Note: the PDK is modified. The flow below ran on ASAP7 with modified .lib files, in which the cells' delays, pin capacitances and power were randomly rescaled. The results are therefore not those of the original ASAP7. The other PDK files (.lef, .gds, wire RC) are unchanged.

## config.mk

```make
export PLATFORM = asap7
export DESIGN_NAME = order_tx
export DESIGN_NICKNAME = d
export VERILOG_FILES = /design/src/rtl/order_tx.sv
export SDC_FILE = /design/constraint.sdc
export NUM_CORES = 1
export LEC_CHECK = 0
export ABC_CLOCK_PERIOD_IN_PS = 400
export BC_NLDM_LIB_FILES = /design/modified/asap7sc7p5t_AO_RVT_FF_nldm_211120.lib /design/modified/asap7sc7p5t_INVBUF_RVT_FF_nldm_220122.lib /design/modified/asap7sc7p5t_OA_RVT_FF_nldm_211120.lib /design/modified/asap7sc7p5t_SIMPLE_RVT_FF_nldm_211120.lib /design/modified/asap7sc7p5t_SEQ_RVT_FF_nldm_220123.lib
export BUFFER_PORTS_ARGS = -buffer_cell BUFx2_ASAP7_75t_R
export CAP_MARGIN = 20
export CORE_UTILIZATION = 45
export CORNER = BC
export CTS_BUF_LIST = BUFx8_ASAP7_75t_R
export CTS_CLUSTER_SIZE = 16
export DETAILED_ROUTE_END_ITERATION = 10
export PLACE_DENSITY = 0.62
export SYNTH_ARGS = -nofsm -noshare
export SYNTH_HDL_FRONTEND = slang
export SYNTH_SLANG_ARGS = --single-unit
```

## constraint.sdc

```tcl
# times in ps, capacitances in fF
create_clock -name clk -period 400 [get_ports clk]
set_clock_uncertainty 15 [all_clocks]
set_input_delay 60 -clock clk [delete_from_list [all_inputs] [get_ports clk]]
set_output_delay 60 -clock clk [all_outputs]
set_load 2 [all_outputs]
```

## src/rtl/order_tx.sv

```systemverilog
// order_tx: buffers 128-bit order words in a small FIFO and frames each one
// as a multi-beat Avalon-ST packet (header, high payload, low payload).
// Optional feature macro: ORDER_TX_CKSUM_EN appends a fourth beat carrying
// the XOR of the header and both payload beats.
module order_tx #(
    parameter int unsigned ORDER_WIDTH   = 128,
    parameter int unsigned TX_DATA_WIDTH = 64,
    parameter int unsigned FIFO_DEPTH    = 4,
    parameter int unsigned SEQ_WIDTH     = 32,
    parameter logic [15:0] HDR_TAG       = 16'hA5C3
) (
    input  logic                            clk,
    input  logic                            reset,
    input  logic                            order_valid,
    output logic                            order_ready,
    input  logic [ORDER_WIDTH-1:0]          order_data,
    output logic                            tx_valid,
    input  logic                            tx_ready,
    output logic                            tx_startofpacket,
    output logic                            tx_endofpacket,
    output logic [TX_DATA_WIDTH-1:0]        tx_data,
    output logic [2:0]                      tx_empty,
    output logic [SEQ_WIDTH-1:0]            seq_num,
    output logic [15:0]                     drop_cnt,
    output logic [$clog2(FIFO_DEPTH):0]     fifo_level
);

    localparam int unsigned AW = $clog2(FIFO_DEPTH);
    localparam int unsigned LW = AW + 1;

    typedef enum logic [2:0] {
        IDLE,
        HDR,
        HI,
`ifdef ORDER_TX_CKSUM_EN
        LO,
        CKS
`else
        LO
`endif
    } state_t;

`ifdef ORDER_TX_CKSUM_EN
    localparam state_t LAST_ST = CKS;
`else
    localparam state_t LAST_ST = LO;
`endif

    // FIFO storage and bookkeeping
    logic [ORDER_WIDTH-1:0]   mem_q [FIFO_DEPTH];
    logic [AW-1:0]            wr_ptr_q;
    logic [AW-1:0]            rd_ptr_q;
    logic [LW-1:0]            count_q;
    logic [LW-1:0]            count_d;
    logic [ORDER_WIDTH-1:0]   hold_q;
    logic [15:0]              drop_q;

    // Framer state and registered beat outputs
    state_t                   state_q;
    logic                     tx_valid_q;
    logic                     sop_q;
    logic                     eop_q;
    logic [TX_DATA_WIDTH-1:0] data_q;
    logic [SEQ_WIDTH-1:0]     seq_q;
    logic [SEQ_WIDTH-1:0]     seq_inc;

    logic fifo_empty;
    logic fifo_full;
    logic push;
    logic pop;
    logic pkt_done;

    // Header beat: tag in the top 16 bits, sequence number in the low bits.
    function automatic logic [TX_DATA_WIDTH-1:0] hdr_word(input logic [SEQ_WIDTH-1:0] s);
        logic [TX_DATA_WIDTH-1:0] w;
        w = '0;
        w[SEQ_WIDTH-1:0] = s;
        w[TX_DATA_WIDTH-1 -: 16] = HDR_TAG;
        return w;
    endfunction

    assign fifo_empty  = (count_q == '0);
    assign fifo_full   = (count_q == LW'(FIFO_DEPTH));
    assign order_ready = !reset && !fifo_full;
    assign push        = order_valid && order_ready;
    assign pkt_done    = tx_valid_q && tx_ready && (state_q == LAST_ST);
    assign pop         = !fifo_empty && ((state_q == IDLE) || pkt_done);
    assign seq_inc     = seq_q + SEQ_WIDTH'(1);

    // Occupancy next-state: simultaneous push and pop leaves it unchanged.
    always_comb begin
        count_d = count_q;
        if (push && !pop) begin
            count_d = count_q + LW'(1);
        end else if (pop && !push) begin
            count_d = count_q - LW'(1);
        end
    end

    // FIFO array write; contents need no reset since pointers define validity.
    always_ff @(posedge clk) begin
        if (push) begin
            mem_q[wr_ptr_q] <= order_data;
        end
    end

    // FIFO pointers, occupancy, holding register and drop counter.
    always_ff @(posedge clk) begin
        if (reset) begin
            wr_ptr_q <= '0;
            rd_ptr_q <= '0;
            count_q  <= '0;
            hold_q   <= '0;
            drop_q   <= '0;
        end else begin
            count_q <= count_d;
            if (push) begin
                wr_ptr_q <= wr_ptr_q + AW'(1);
            end
            if (pop) begin
                rd_ptr_q <= rd_ptr_q + AW'(1);
                hold_q   <= mem_q[rd_ptr_q];
            end
            if (order_valid && !order_ready && (drop_q != 16'hFFFF)) begin
                drop_q <= drop_q + 16'd1;
            end
        end
    end

    // Packet framer: walks header/payload beats, holding each until accepted.
    always_ff @(posedge clk) begin
        if (reset) begin
            state_q    <= IDLE;
            tx_valid_q <= 1'b0;
            sop_q      <= 1'b0;
            eop_q      <= 1'b0;
            data_q     <= '0;
            seq_q      <= '0;
        end else if (pkt_done) begin
            seq_q <= seq_inc;
            if (!fifo_empty) begin
                state_q    <= HDR;
                tx_valid_q <= 1'b1;
                sop_q      <= 1'b1;
                eop_q      <= 1'b0;
                data_q     <= hdr_word(seq_inc);
            end else begin
                state_q    <= IDLE;
                tx_valid_q <= 1'b0;
                sop_q      <= 1'b0;
                eop_q      <= 1'b0;
                data_q     <= '0;
            end
        end else begin
            case (state_q)
                IDLE: begin
                    if (!fifo_empty) begin
                        state_q    <= HDR;
                        tx_valid_q <= 1'b1;
                        sop_q      <= 1'b1;
                        eop_q      <= 1'b0;
                        data_q     <= hdr_word(seq_q);
                    end
                end
                HDR: begin
                    if (tx_ready) begin
                        state_q <= HI;
                        sop_q   <= 1'b0;
                        data_q  <= hold_q[ORDER_WIDTH-1 -: TX_DATA_WIDTH];
                    end
                end
                HI: begin
                    if (tx_ready) begin
                        state_q <= LO;
                        data_q  <= hold_q[TX_DATA_WIDTH-1:0];
`ifdef ORDER_TX_CKSUM_EN
                        eop_q   <= 1'b0;
`else
                        eop_q   <= 1'b1;
`endif
                    end
                end
`ifdef ORDER_TX_CKSUM_EN
                LO: begin
                    if (tx_ready) begin
                        state_q <= CKS;
                        eop_q   <= 1'b1;
                        data_q  <= hdr_word(seq_q)
                                 ^ hold_q[ORDER_WIDTH-1 -: TX_DATA_WIDTH]
                                 ^ hold_q[TX_DATA_WIDTH-1:0];
                    end
                end
`endif
                default: begin
                end
            endcase
        end
    end

    assign tx_valid         = tx_valid_q;
    assign tx_startofpacket = sop_q;
    assign tx_endofpacket   = eop_q;
    assign tx_data          = data_q;
    assign tx_empty         = 3'd0;
    assign seq_num          = seq_q;
    assign drop_cnt         = drop_q;
    assign fifo_level       = count_q;

endmodule

```

## asap7_excerpts/config.mk

```make
# Some lines of asap7/config.mk
# The design's config.mk overrides what is set with ?=.
export DONT_USE_CELLS          = *x1p*_ASAP7* *xp*_ASAP7*
export DONT_USE_CELLS          += SDF* ICG*
export MIN_ROUTING_LAYER       ?= M2
export MIN_CLK_ROUTING_LAYER   ?= M4
export MAX_ROUTING_LAYER       ?= M7
```

## asap7_excerpts/tech.lef

```lef
# Some lines of asap7/lef/asap7_tech_1x_201209.lef
LAYER M1
  TYPE ROUTING ;
  DIRECTION VERTICAL ;
  PITCH 0.036 ;
  WIDTH 0.018 ;
END M1
LAYER M2
  TYPE ROUTING ;
  DIRECTION HORIZONTAL ;
  WIDTH 0.018 ;
  PITCH 0.045 0.036 ;
END M2
LAYER M3
  TYPE ROUTING ;
  DIRECTION VERTICAL ;
  PITCH 0.036 ;
  WIDTH 0.018 ;
END M3
LAYER M4
  TYPE ROUTING ;
  DIRECTION HORIZONTAL ;
  PITCH 0.048 ;
  WIDTH 0.024 ;
END M4
LAYER M5
  TYPE ROUTING ;
  DIRECTION VERTICAL ;
  PITCH 0.048 ;
  WIDTH 0.024 ;
END M5
LAYER M6
  TYPE ROUTING ;
  DIRECTION HORIZONTAL ;
  PITCH 0.064 ;
  WIDTH 0.032 ;
END M6
LAYER M7
  TYPE ROUTING ;
  DIRECTION VERTICAL ;
  PITCH 0.064 ;
  WIDTH 0.032 ;
  TYPE ROUTING ;
  DIRECTION VERTICAL ;
END M7
# Some lines of asap7/lef/asap7sc7p5t_28_R_1x_220121a.lef
SITE asap7sc7p5t
  CLASS CORE ;
  SIZE 0.054 BY 0.270 ;
END asap7sc7p5t
```

## asap7_excerpts/setRC.tcl

```tcl
# Some lines of asap7/setRC.tcl
# kohm/um and fF/um, for estimates until the routed wires are extracted.
set_layer_rc -layer M2 -resistance 4.62311E-02 -capacitance 1.84542E-01
set_layer_rc -layer M3 -resistance 3.63251E-02 -capacitance 1.53955E-01
set_layer_rc -layer M4 -resistance 2.03083E-02 -capacitance 1.89434E-01
set_layer_rc -layer M5 -resistance 1.93005E-02 -capacitance 1.71593E-01
set_layer_rc -layer M6 -resistance 1.18619E-02 -capacitance 1.76146E-01
set_layer_rc -layer M7 -resistance 1.25311E-02 -capacitance 1.47030E-01
set_wire_rc -signal -resistance 3.23151E-02 -capacitance 1.73323E-01
set_wire_rc -clock -resistance 5.13971E-02 -capacitance 1.44549E-01
```

## asap7_excerpts/modified/cells.lib

```liberty
/* modified .lib: these are not the original PDK's values */
/* An excerpt, not the whole library; the values are the modified ones that the flow read. Cells:
   for some kinds of gate, the type with the most instances after synthesis. Some cells of the worst
   setup path after layout are included. Delay tables are given for some arcs of that path, cut to
   the rows and columns near its slews and loads. Of an arc's conditions, only those that set its
   delay on the path are kept. The other tables are samples, cut to their first index points. Units
   and nominal conditions, the same in each file, are given once. Other cells, attributes and tables
   are omitted. */
/* /design/modified/asap7sc7p5t_AO_RVT_FF_nldm_211120.lib (modified) */
library (asap7sc7p5t_AO_RVT_FF_nldm_211120) {
  delay_model : table_lookup;
  capacitive_load_unit (1,ff);
  leakage_power_unit : "1pW";
  time_unit : "1ps";
  voltage_unit : "1V";
  nom_voltage : 0.77;
  lu_table_template (delay_template_7x7_x1) {
    variable_1 : input_net_transition;
    variable_2 : total_output_net_capacitance;
  }
  power_lut_template (power_template_7x7_x1) {
    variable_1 : input_transition_time;
    variable_2 : total_output_net_capacitance;
  }
  cell (AO21x1_ASAP7_75t_R) {
    area : 0.08748;
    leakage_power () {
      value : 173.052;
    }
    pin (Y) {
      direction : output;
      function : "(A1 * A2) + (B)";
      internal_power () {
        related_pin : "B";
        when : "(!A1 * !A2)";
        rise_power (power_template_7x7_x1) {
          index_1 ("5, 10, 20");
          index_2 ("0.72, 1.44, 2.88");
          values ( \
            "0.124563, 0.130423, 0.135505", \
            "0.118582, 0.123404, 0.128664", \
            "0.11508, 0.119451, 0.125006" \
          );
        }
      }
    }
    pin (A1) {
      direction : input;
      capacitance : 0.514607;
    }
    pin (A2) {
      direction : input;
      capacitance : 0.526364;
    }
    pin (B) {
      direction : input;
      capacitance : 0.526604;
    }
  }
  cell (AO221x1_ASAP7_75t_R) {
    area : 0.1458;
    pin (Y) {
      direction : output;
      function : "(A1 * A2) + (B1 * B2) + (C)";
      timing () {
        related_pin : "A1";
        timing_sense : positive_unate;
        timing_type : combinational;
        when : "(A2 * !B1 * !B2 * !C)";
        cell_rise (delay_template_7x7_x1) {
          index_1 ("40, 80, 160");
          index_2 ("0.72, 1.44, 2.88");
          values ( \
            "23.8142, 25.913, 29.4713", \
            "29.5684, 31.6774, 35.2524", \
            "37.4629, 39.737, 43.4307" \
          );
        }
      }
    }
    pin (A1) {
      direction : input;
      capacitance : 0.43525;
    }
    pin (A2) {
      direction : input;
      capacitance : 0.406876;
    }
    pin (B1) {
      direction : input;
      capacitance : 0.473461;
    }
    pin (B2) {
      direction : input;
      capacitance : 0.446196;
    }
    pin (C) {
      direction : input;
      capacitance : 0.443562;
    }
  }
}
/* /design/modified/asap7sc7p5t_INVBUF_RVT_FF_nldm_220122.lib (modified) */
library (asap7sc7p5t_INVBUF_RVT_FF_nldm_211120) {
  lu_table_template (delay_template_7x7_x1) {
    variable_1 : input_net_transition;
    variable_2 : total_output_net_capacitance;
  }
  cell (BUFx2_ASAP7_75t_R) {
    area : 0.0729;
    leakage_power () {
      value : 176.567;
    }
    pin (Y) {
      direction : output;
      function : "A";
      timing () {
        related_pin : "A";
        timing_sense : positive_unate;
        timing_type : combinational;
        cell_rise (delay_template_7x7_x1) {
          index_1 ("5, 10, 20");
          index_2 ("1.44, 2.88, 5.76");
          values ( \
            "11.293, 13.3283, 16.9373", \
            "12.65, 14.6801, 18.2912", \
            "15.0548, 17.0722, 20.6742" \
          );
        }
      }
    }
    pin (A) {
      direction : input;
      capacitance : 0.675139;
    }
  }
  cell (INVx1_ASAP7_75t_R) {
    area : 0.04374;
    leakage_power () {
      value : 40.7702;
    }
    pin (Y) {
      direction : output;
      function : "!A";
      timing () {
        related_pin : "A";
        timing_sense : negative_unate;
        timing_type : combinational;
        cell_rise (delay_template_7x7_x1) {
          index_1 ("5, 10");
          index_2 ("0.72, 1.44");
          values ( \
            "2.72847, 3.76594", \
            "3.50493, 4.64938" \
          );
        }
      }
    }
    pin (A) {
      direction : input;
      capacitance : 0.690553;
    }
  }
}
/* /design/modified/asap7sc7p5t_OA_RVT_FF_nldm_211120.lib (modified) */
library (asap7sc7p5t_OA_RVT_FF_nldm_211120) {
  lu_table_template (delay_template_7x7_x1) {
    variable_1 : input_net_transition;
    variable_2 : total_output_net_capacitance;
  }
  cell (OA211x2_ASAP7_75t_R) {
    area : 0.11664;
    leakage_power () {
      value : 129.647;
    }
    pin (Y) {
      direction : output;
      function : "(A1 * B * C) + (A2 * B * C)";
      timing () {
        related_pin : "B";
        timing_sense : positive_unate;
        timing_type : combinational;
        when : "(A1 * !A2 * C)";
        cell_rise (delay_template_7x7_x1) {
          index_1 ("5, 10");
          index_2 ("1.44, 2.88");
          values ( \
            "13.3902, 15.3155", \
            "14.0731, 15.9979" \
          );
        }
      }
    }
    pin (A1) {
      direction : input;
      capacitance : 0.551989;
    }
    pin (A2) {
      direction : input;
      capacitance : 0.581827;
    }
    pin (B) {
      direction : input;
      capacitance : 0.445757;
    }
    pin (C) {
      direction : input;
      capacitance : 0.456206;
    }
  }
}
/* /design/modified/asap7sc7p5t_SIMPLE_RVT_FF_nldm_211120.lib (modified) */
library (asap7sc7p5t_SIMPLE_RVT_FF_nldm_250407) {
  lu_table_template (delay_template_7x7) {
    variable_1 : input_net_transition;
    variable_2 : total_output_net_capacitance;
  }
  power_lut_template (power_template_7x7) {
    variable_1 : input_transition_time;
    variable_2 : total_output_net_capacitance;
  }
  cell (AND2x2_ASAP7_75t_R) {
    area : 0.08748;
    cell_leakage_power : 166.329;
    leakage_power () {
      value : 166.329;
    }
    pin (Y) {
      direction : output;
      function : "(A * B)";
      timing () {
        related_pin : "A";
        timing_sense : positive_unate;
        timing_type : combinational;
        cell_rise (delay_template_7x7) {
          index_1 ("5, 10, 20");
          index_2 ("1.44, 2.88");
          values ( \
            "9.67547, 11.3322", \
            "10.3213, 11.9764", \
            "11.4738, 13.1378" \
          );
        }
      }
    }
    pin (A) {
      direction : input;
      capacitance : 0.661667;
    }
    pin (B) {
      direction : input;
      capacitance : 0.675103;
    }
  }
  cell (NAND2x1_ASAP7_75t_R) {
    area : 0.08748;
    cell_leakage_power : 70.1019;
    leakage_power () {
      value : 70.1019;
    }
    pin (Y) {
      direction : output;
      function : "(!A) + (!B)";
      timing () {
        related_pin : "A";
        timing_sense : negative_unate;
        timing_type : combinational;
        cell_rise (delay_template_7x7) {
          index_1 ("5, 10, 20");
          index_2 ("0.72, 1.44");
          values ( \
            "3.95502, 4.97617", \
            "4.79093, 5.81818", \
            "6.27009, 7.49236" \
          );
        }
      }
    }
    pin (A) {
      direction : input;
      capacitance : 1.23004;
    }
    pin (B) {
      direction : input;
      capacitance : 1.23183;
    }
  }
  cell (NOR2x1_ASAP7_75t_R) {
    area : 0.08748;
    cell_leakage_power : 73.8554;
    leakage_power () {
      value : 73.8554;
    }
    pin (Y) {
      direction : output;
      function : "(!A * !B)";
      timing () {
        related_pin : "B";
        timing_sense : negative_unate;
        timing_type : combinational;
        cell_rise (delay_template_7x7) {
          index_1 ("40, 80, 160");
          index_2 ("11.52, 23.04, 46.08");
          values ( \
            "35.6416, 58.883, 105.41", \
            "45.4554, 69.2149, 115.654", \
            "59.3894, 88.8126, 136.358" \
          );
        }
      }
      internal_power () {
        related_pin : "B";
        rise_power (power_template_7x7) {
          index_1 ("5, 10");
          index_2 ("0.72, 1.44, 2.88");
          values ( \
            "0.565294, 0.578358, 0.588865", \
            "0.550769, 0.561603, 0.57588" \
          );
        }
      }
    }
    pin (A) {
      direction : input;
      capacitance : 1.13302;
    }
    pin (B) {
      direction : input;
      capacitance : 1.14836;
    }
  }
  cell (OR3x1_ASAP7_75t_R) {
    area : 0.08748;
    cell_leakage_power : 79.3593;
    leakage_power () {
      value : 79.3593;
    }
    pin (Y) {
      direction : output;
      function : "(A) + (B) + (C)";
      timing () {
        related_pin : "C";
        timing_sense : positive_unate;
        timing_type : combinational;
        cell_fall (delay_template_7x7) {
          index_1 ("5, 10, 20");
          index_2 ("23.04, 46.08");
          values ( \
            "54.2775, 93.1086", \
            "54.9287, 93.7802", \
            "56.1635, 95.0219" \
          );
        }
      }
    }
    pin (A) {
      direction : input;
      capacitance : 0.719065;
    }
    pin (B) {
      direction : input;
      capacitance : 0.674506;
    }
    pin (C) {
      direction : input;
      capacitance : 0.710895;
    }
  }
  cell (TIELOx1_ASAP7_75t_R) {
    area : 0.04374;
    cell_leakage_power : 2.84868;
    leakage_power () {
      value : 2.84868;
    }
    pin (L) {
      direction : output;
      function : "0";
    }
  }
  cell (XNOR2x2_ASAP7_75t_R) {
    area : 0.16038;
    cell_leakage_power : 213.024;
    leakage_power () {
      value : 213.024;
    }
    pin (Y) {
      direction : output;
      function : "(A * B) + (!A * !B)";
      timing () {
        related_pin : "A";
        timing_sense : non_unate;
        timing_type : combinational;
        cell_rise (delay_template_7x7) {
          index_1 ("5, 10");
          index_2 ("1.44, 2.88");
          values ( \
            "11.6118, 12.8815", \
            "12.2588, 13.5316" \
          );
        }
      }
    }
    pin (A) {
      direction : input;
      capacitance : 0.898259;
    }
    pin (B) {
      direction : input;
      capacitance : 0.841902;
    }
  }
}
/* /design/modified/asap7sc7p5t_SEQ_RVT_FF_nldm_220123.lib (modified) */
library (asap7sc7p5t_SEQ_RVT_FF_nldm_220123) {
  lu_table_template (delay_template_7x7) {
    variable_1 : input_net_transition;
    variable_2 : total_output_net_capacitance;
  }
  power_lut_template (passive_power_template_7x1) {
    variable_1 : input_transition_time;
  }
  cell (DFFHQNx1_ASAP7_75t_R) {
    area : 0.2916;
    leakage_power () {
      value : 200.428;
    }
    pin (QN) {
      direction : output;
      function : "IQN";
      timing () {
        related_pin : "CLK";
        timing_sense : non_unate;
        timing_type : rising_edge;
        cell_fall (delay_template_7x7) {
          index_1 ("5, 10, 20, 40");
          index_2 ("11.52, 23.04");
          values ( \
            "53.4665, 75.8176", \
            "54.7079, 77.0723", \
            "56.9572, 79.2978", \
            "60.1628, 82.5141" \
          );
        }
      }
    }
    pin (CLK) {
      direction : input;
      capacitance : 0.621192;
      internal_power () {
        when : "(!D * !QN)";
        fall_power (passive_power_template_7x1) {
          index_1 ("5, 10");
          values ( \
            "0.525555, 0.521313" \
          );
        }
      }
    }
    pin (D) {
      direction : input;
      capacitance : 0.739406;
    }
    ff (IQN,IQNN) {
      clocked_on : "CLK";
      next_state : "!D";
    }
  }
}
```

(results with the modified .lib)
Cells and area after synthesis, for the excerpt's cell types
- instances and area (cell ; count ; area of all instances (um^2)):
    DFFHQNx1 ; 764 ; 222.782
    AO21x1 ; 691 ; 60.449
    NOR2x1 ; 620 ; 54.238
    INVx1 ; 424 ; 18.546
    OA211x2 ; 358 ; 41.757
    BUFx2 ; 319 ; 23.255
    NAND2x1 ; 302 ; 26.419
    AND2x2 ; 59 ; 5.161
    OR3x1 ; 46 ; 4.024
    AO221x1 ; 30 ; 4.374
    XNOR2x2 ; 24 ; 3.849
    TIELOx1 ; 1 ; 0.044
    types not in the excerpt (22) ; 339 ; 39.541
    all cells ; 3977 ; 504.439

Cell delays on the worst setup path of the routed design
Extracted parasitics: loads include the wires, and delays are computed at the effective capacitance, not at the whole load.
- path type: register to register
- launch clock arrival: 65.7 ps
- arcs (cell ; timing arc ; transitions ; input wire delay (ps) ; input slew (ps) ; fanout ; load capacitance (fF) ; cell delay (ps)):
    DFFHQNx1 ; CLK -> QN ; rise -> fall ; 0.0 ; 12.0 ; 18 ; 14.35 ; 59.5
    OR2x2 ; B -> Y ; fall -> fall ; 0.7 ; 68.5 ; 2 ; 2.14 ; 22.7
    OR3x1 ; C -> Y ; fall -> fall ; 0.1 ; 8.5 ; 25 ; 24.25 ; 52.2
    NOR2x1 ; B -> Y ; fall -> rise ; 3.4 ; 99.7 ; 33 ; 30.36 ; 86.3
    AO221x1 ; A1 -> Y ; rise -> rise ; 4.0 ; 155.7 ; 1 ; 0.62 ; 36.7
    OA211x2 ; B -> Y ; rise -> rise ; 0.0 ; 9.7 ; 1 ; 0.79 ; 13.2
- arrival: 344.6 ps
- data required time: 442.6 ps
- setup slack: 98.1 ps

(results with the modified .lib)
==> report_table.html <==
<table>
<tr><th>Metric</th><th>Value</th></tr>
<tr><th colspan="2">Floorplanning</th></tr>
<tr><td>Core region area</td><td>1110 µm²</td></tr>
<tr><td>Vertical die dimension</td><td>35.5 µm</td></tr>
<tr><td>Number of placement rows</td><td>123</td></tr>
<tr><td>Effective utilization at floorplan</td><td>0.454</td></tr>
<tr><td>Area of the die</td><td>between 1000 and 1500 µm²</td></tr>
<tr><td>Number of I/O pins</td><td>254</td></tr>
<tr><td>Die span in x</td><td>35.5 µm</td></tr>
<tr><th colspan="2">Drt</th></tr>
<tr><td>Routed length on M3</td><td>5490 µm</td></tr>
<tr><td>Violation count after the first detailed-route iteration</td><td>942</td></tr>
<tr><td>Final wirelength</td><td>12,100 µm</td></tr>
<tr><td>Number of nets still failing antenna checks after routing</td><td>0</td></tr>
<tr><td>1st-pass router iterations</td><td>4</td></tr>
<tr><td>Drt via density</td><td>7.46</td></tr>
<tr><td>Total via count after detailed routing</td><td>34,952</td></tr>
<tr><td>Routed WL per cell</td><td>2.58 µm</td></tr>
<tr><td>Routed wl M4</td><td>around 1000 µm</td></tr>
<tr><td>DRC violations left</td><td>0</td></tr>
<tr><td>M2 routed wirelength after detailed routing</td><td>5280 µm</td></tr>
<tr><th colspan="2">Clock network</th></tr>
<tr><td>Post-CTS setup-driven buffer insertion count</td><td>0</td></tr>
<tr><td>H-tree level count</td><td>3</td></tr>
<tr><td>Total clock buffers created by CTS</td><td>87</td></tr>
<tr><td>Clock tree sinks</td><td>between 700 and 800</td></tr>
<tr><td>Max Root-Sink Buffers</td><td>3</td></tr>
<tr><td>Clock tree from TritonCTS</td><td>done</td></tr>
<tr><td>Worst skew pair latency</td><td>65 ps</td></tr>
<tr><td>Clock root buffer</td><td>BUFx8_ASAP7_75t_R</td></tr>
<tr><td>Count of instances resized after the clock tree is built</td><td>0</td></tr>
<tr><td>CTS clk-pin slew, worst paths</td><td>12 ps</td></tr>
<tr><th colspan="2">Flow run</th></tr>
<tr><td>Total of max-cap violations</td><td>0</td></tr>
<tr><th colspan="2">Timing</th></tr>
<tr><td>Share of the clock period used by the worst path after layout</td><td>0.755</td></tr>
<tr><td>Final number of hold-violating endpoints</td><td>0</td></tr>
<tr><td>Shortest clock period the worst path allows after layout</td><td>302 ps</td></tr>
<tr><td>Count of endpoints failing setup in the final report</td><td>0</td></tr>
<tr><td>Setup total negative slack</td><td>0 ps</td></tr>
<tr><td>Worst Tran Pin Value</td><td>316 ps</td></tr>
<tr><td>Max Slew Vio Count</td><td>0</td></tr>
<tr><td>Setup slack of the critical path after layout</td><td>about 100 ps</td></tr>
<tr><td>Highest Clock Rate</td><td>3310 MHz</td></tr>
<tr><td>Minimum hold slack</td><td>8.34 ps</td></tr>
<tr><td>Worst slew slack as a fraction of its limit</td><td>0.0125</td></tr>
<tr><td>RSZ-0062 raised after global routing</td><td>false</td></tr>
<tr><th colspan="2">Synth</th></tr>
<tr><td>Cell type with the largest total area after synthesis</td><td>DFFHQNx1_ASAP7_75t_R</td></tr>
<tr><td>Share of flip-flops with an asynchronous set or reset</td><td>0</td></tr>
<tr><td>Prevailing post-synth register cell</td><td>DFFHQNx1_ASAP7_75t_R</td></tr>
<tr><td>Synthesis-stage register bit count</td><td>764</td></tr>
<tr><td>Average footprint of a synthesized cell</td><td>0.127 µm²</td></tr>
<tr><td>Top cells by area in the synthesized netlist</td><td>DFFHQNx1_ASAP7_75t_R, AO21x1_ASAP7_75t_R, NOR2x1_ASAP7_75t_R</td></tr>
<tr><td>Fraction of synthesized cell area taken by the top area cell type</td><td>0.442</td></tr>
<tr><td>Combined area of all synthesized cells</td><td>~500 µm²</td></tr>
<tr><td>Sequential cell area fraction in the yosys report</td><td>0.442</td></tr>
<tr><td>Gate Count Post-Synth</td><td>between 3,000 and 4,000</td></tr>
<tr><td>Synthesis Warnings</td><td>1</td></tr>
<tr><td>Number of library cell types mapped by synthesis</td><td>34</td></tr>
<tr><th colspan="2">Final layout</th></tr>
<tr><td>Sequential standard cell area</td><td>approximately 220 µm²</td></tr>
<tr><td>Multi-input gate area</td><td>240 µm²</td></tr>
<tr><td>Post-Layout Inst Area</td><td>between 500 and 600 µm²</td></tr>
<tr><td>Syn-to-layout area delta</td><td>9.84%</td></tr>
<tr><td>Antenna diode count</td><td>0</td></tr>
<tr><td>Layout filler cell count</td><td>5,903</td></tr>
<tr><td>Count of non-filler cells in the finished layout</td><td>4,686</td></tr>
<tr><td>Fraction of final layout cells sized beyond drive strength 1</td><td>0.299</td></tr>
<tr><td>Util after Layout</td><td>0.499</td></tr>
<tr><td>Post-layout net count</td><td>between 4,000 and 5,000</td></tr>
<tr><th colspan="2">Global routing</th></tr>
<tr><td>Largest net degree at the start of global routing</td><td>155</td></tr>
<tr><td>Total Routing Usage GR</td><td>0.112</td></tr>
<tr><td>Via count of the first global-routing pass</td><td>30,061</td></tr>
<tr><td>Wire length of the first global-routing pass</td><td>approximately 18,000 µm</td></tr>
<tr><td>Grt ovf</td><td>0</td></tr>
<tr><th colspan="2">Place</th></tr>
<tr><td>Post-detailed-placement half-perimeter wirelength</td><td>~8000 µm</td></tr>
<tr><td>Count of port buffers added during placement</td><td>250</td></tr>
<tr><td>Placed insts</td><td>4,279</td></tr>
<tr><td>Setup slack after placement</td><td>96.3 ps</td></tr>
<tr><td>Gp weighted congestion</td><td>0.575</td></tr>
<tr><td>Total cell area at the placement stage</td><td>516 µm²</td></tr>
<tr><th colspan="2">Hold path</th></tr>
<tr><td>Startpoint of the lowest-slack hold path</td><td>order_data[62]</td></tr>
<tr><td>Worst min-delay path class</td><td>input pin to flip-flop</td></tr>
<tr><th colspan="2">Worst setup path</th></tr>
<tr><td>Worst setup SP type</td><td>flip-flop</td></tr>
<tr><td>Top fanout value on the critical path</td><td>33</td></tr>
<tr><td>Category of the critical setup timing path</td><td>flip-flop to flip-flop</td></tr>
<tr><td>Worst flop-to-flop path startpoint</td><td>state_q[1]</td></tr>
<tr><td>Req. time, crit path</td><td>443 ps</td></tr>
<tr><td>Endpoint arrival time on the critical path</td><td>roughly 340 ps</td></tr>
<tr><td>Category of the worst setup path capture point</td><td>flip-flop</td></tr>
<tr><td>Worst setup startpoint</td><td>state_q[1]</td></tr>
<tr><th colspan="2">Pwr</th></tr>
<tr><td>Power per cell area</td><td>18,600 nW/µm²</td></tr>
<tr><td>Maximum VDD drop</td><td>6860 µV</td></tr>
<tr><td>P_leak</td><td>around 510 nW</td></tr>
<tr><td>Overall Power</td><td>between 10 and 15 mW</td></tr>
<tr><th colspan="2">Run status</th></tr>
<tr><td>Result of the run</td><td>finished clean</td></tr>
</table>
-- where the power goes --
| part | internal (mW) | leakage [nW] | total (mW) | switching, mW |
|---|---|---|---|---|
| Sequential | 3.19 | 154 | 3.97 | 0.771 |
| Clock | 0.867 | 29.8 | 2.09 | 1.22 |
| Combinational | 2.09 | 330 | 4.23 | 2.14 |
-- state kept, by name, indices dropped and copies added (netlist names) --
| signal | flops |
|---|---|
| seq_num | 32 |
| tx_valid | 1 |
| tx_startofpacket | 1 |
| tx_endofpacket | 1 |
| hold_q | 128 |
| mem_q | 512 |
| tx_data | 64 |
| rd_ptr_q | 2 |
| fifo_level | 3 |
| state_q | 2 |
| drop_cnt | 16 |
| wr_ptr_q | 2 |
-- placed cells by master (no fill, tap or decap), drive strengths merged --
| cell | netlist | routed |
|---|---|---|
| DFFHQN | 764 | 764 |
| AO21 | 691 | 691 |
| BUF | 321 | 657 |
| NOR2 | 620 | 620 |
| INV | 424 | 486 |
| OA211 | 358 | 358 |
| NAND2 | 302 | 302 |
| OA21 | 135 | 135 |
| AND2 | 59 | 59 |
| OR3 | 49 | 49 |
| AOI211 | 47 | 47 |
| AND3 | 46 | 46 |
| AO221 | 30 | 30 |
| OAI21 | 25 | 25 |
| XNOR2 | 24 | 24 |
| OR2 | 21 | 21 |
| OR4 | 15 | 15 |
| AO32 | 14 | 14 |
| AOI221 | 11 | 11 |
| AND4 | 5 | 5 |
| OR5 | 4 | 4 |
| NOR3 | 3 | 3 |
| AOI21 | 3 | 3 |
| TIELO | 1 | 3 |
| OAI22 | 2 | 2 |
| OA31 | 1 | 1 |
| NAND3 | 1 | 1 |
| XOR2 | 1 | 1 |
| CKINVDC | 0 | 1 |
-- area by class of cell --
cell class / instances / area share
clock buffer: 88 / 0.0278
clock inverter: 63 / 0.00711
inverter: 424 / 0.0335
multi-input combinational: 2467 / 0.433
sequential: 764 / 0.402
tap: 308 / 0.0162
tie: 3 / 0.000237
timing repair buffer: 569 / 0.0796
-- logic make-up (layout without fill, tap and decap cells) --
family	after synthesis	count (layout)	synth area share
other cells	1	3	0.0000867
flops	764	764	0.442
xor+xnor	25	25	0.00795
compound gates	1317	1317	0.270
simple gates	1125	1125	0.197
buf+inv	745	1144	0.0833
-- repair_timing --
| item | CTS | global route |
|---|---|---|
| endpoints found under the hold margin | 515 | 0 |
| endpoints found under the setup margin | 0 | 0 |
| hold buffers | 256 | 0 |
-- Yosys cell counts, types with 14 or more instances --
library cell          count
OA21x2_ASAP7_75t_R      135
OA211x2_ASAP7_75t_R     358
AO21x1_ASAP7_75t_R      691
DFFHQNx1_ASAP7_75t_R    764
AND3x1_ASAP7_75t_R       46
AND2x2_ASAP7_75t_R       59
OR2x2_ASAP7_75t_R        19
NAND2x1_ASAP7_75t_R     302
AO32x1_ASAP7_75t_R       14
OR3x1_ASAP7_75t_R        46
AOI211x1_ASAP7_75t_R     47
NOR2x1_ASAP7_75t_R      620
AO221x1_ASAP7_75t_R      30
BUFx2_ASAP7_75t_R       319
OAI21x1_ASAP7_75t_R      25
INVx1_ASAP7_75t_R       424
XNOR2x2_ASAP7_75t_R      24
-- per-layer routing --
| metal | global-route usage | part of all wire |
|---|---|---|
| M5 | 0.0227 | 0.025 |
| M3 | 0.213 | 0.45 |
| M4 | 0.0253 | 0.084 |
| M6 | 0 | 0.00025 |
| M2 | 0.288 | 0.44 |
| M7 | 0 | 0 |
-- critical path: stages, from the launching register on --
cell	delay (ps)
DFFHQNx1_ASAP7_75t_R	60
OR2x2_ASAP7_75t_R	23
OR3x1_ASAP7_75t_R	52
NOR2x1_ASAP7_75t_R	86
AO221x1_ASAP7_75t_R	37
OA211x2_ASAP7_75t_R	13
-- final timing paths --
check	to	slack (ps)	cells after the start
setup / recovery	tx_data[8]	98	5
hold / removal	mem_q[0][62]	8	3
setup reg to reg	tx_data[8]	98	5
hold reg to reg	hold_q[60]	17	1
No activity file was read; power rests on OpenSTA's default activity.
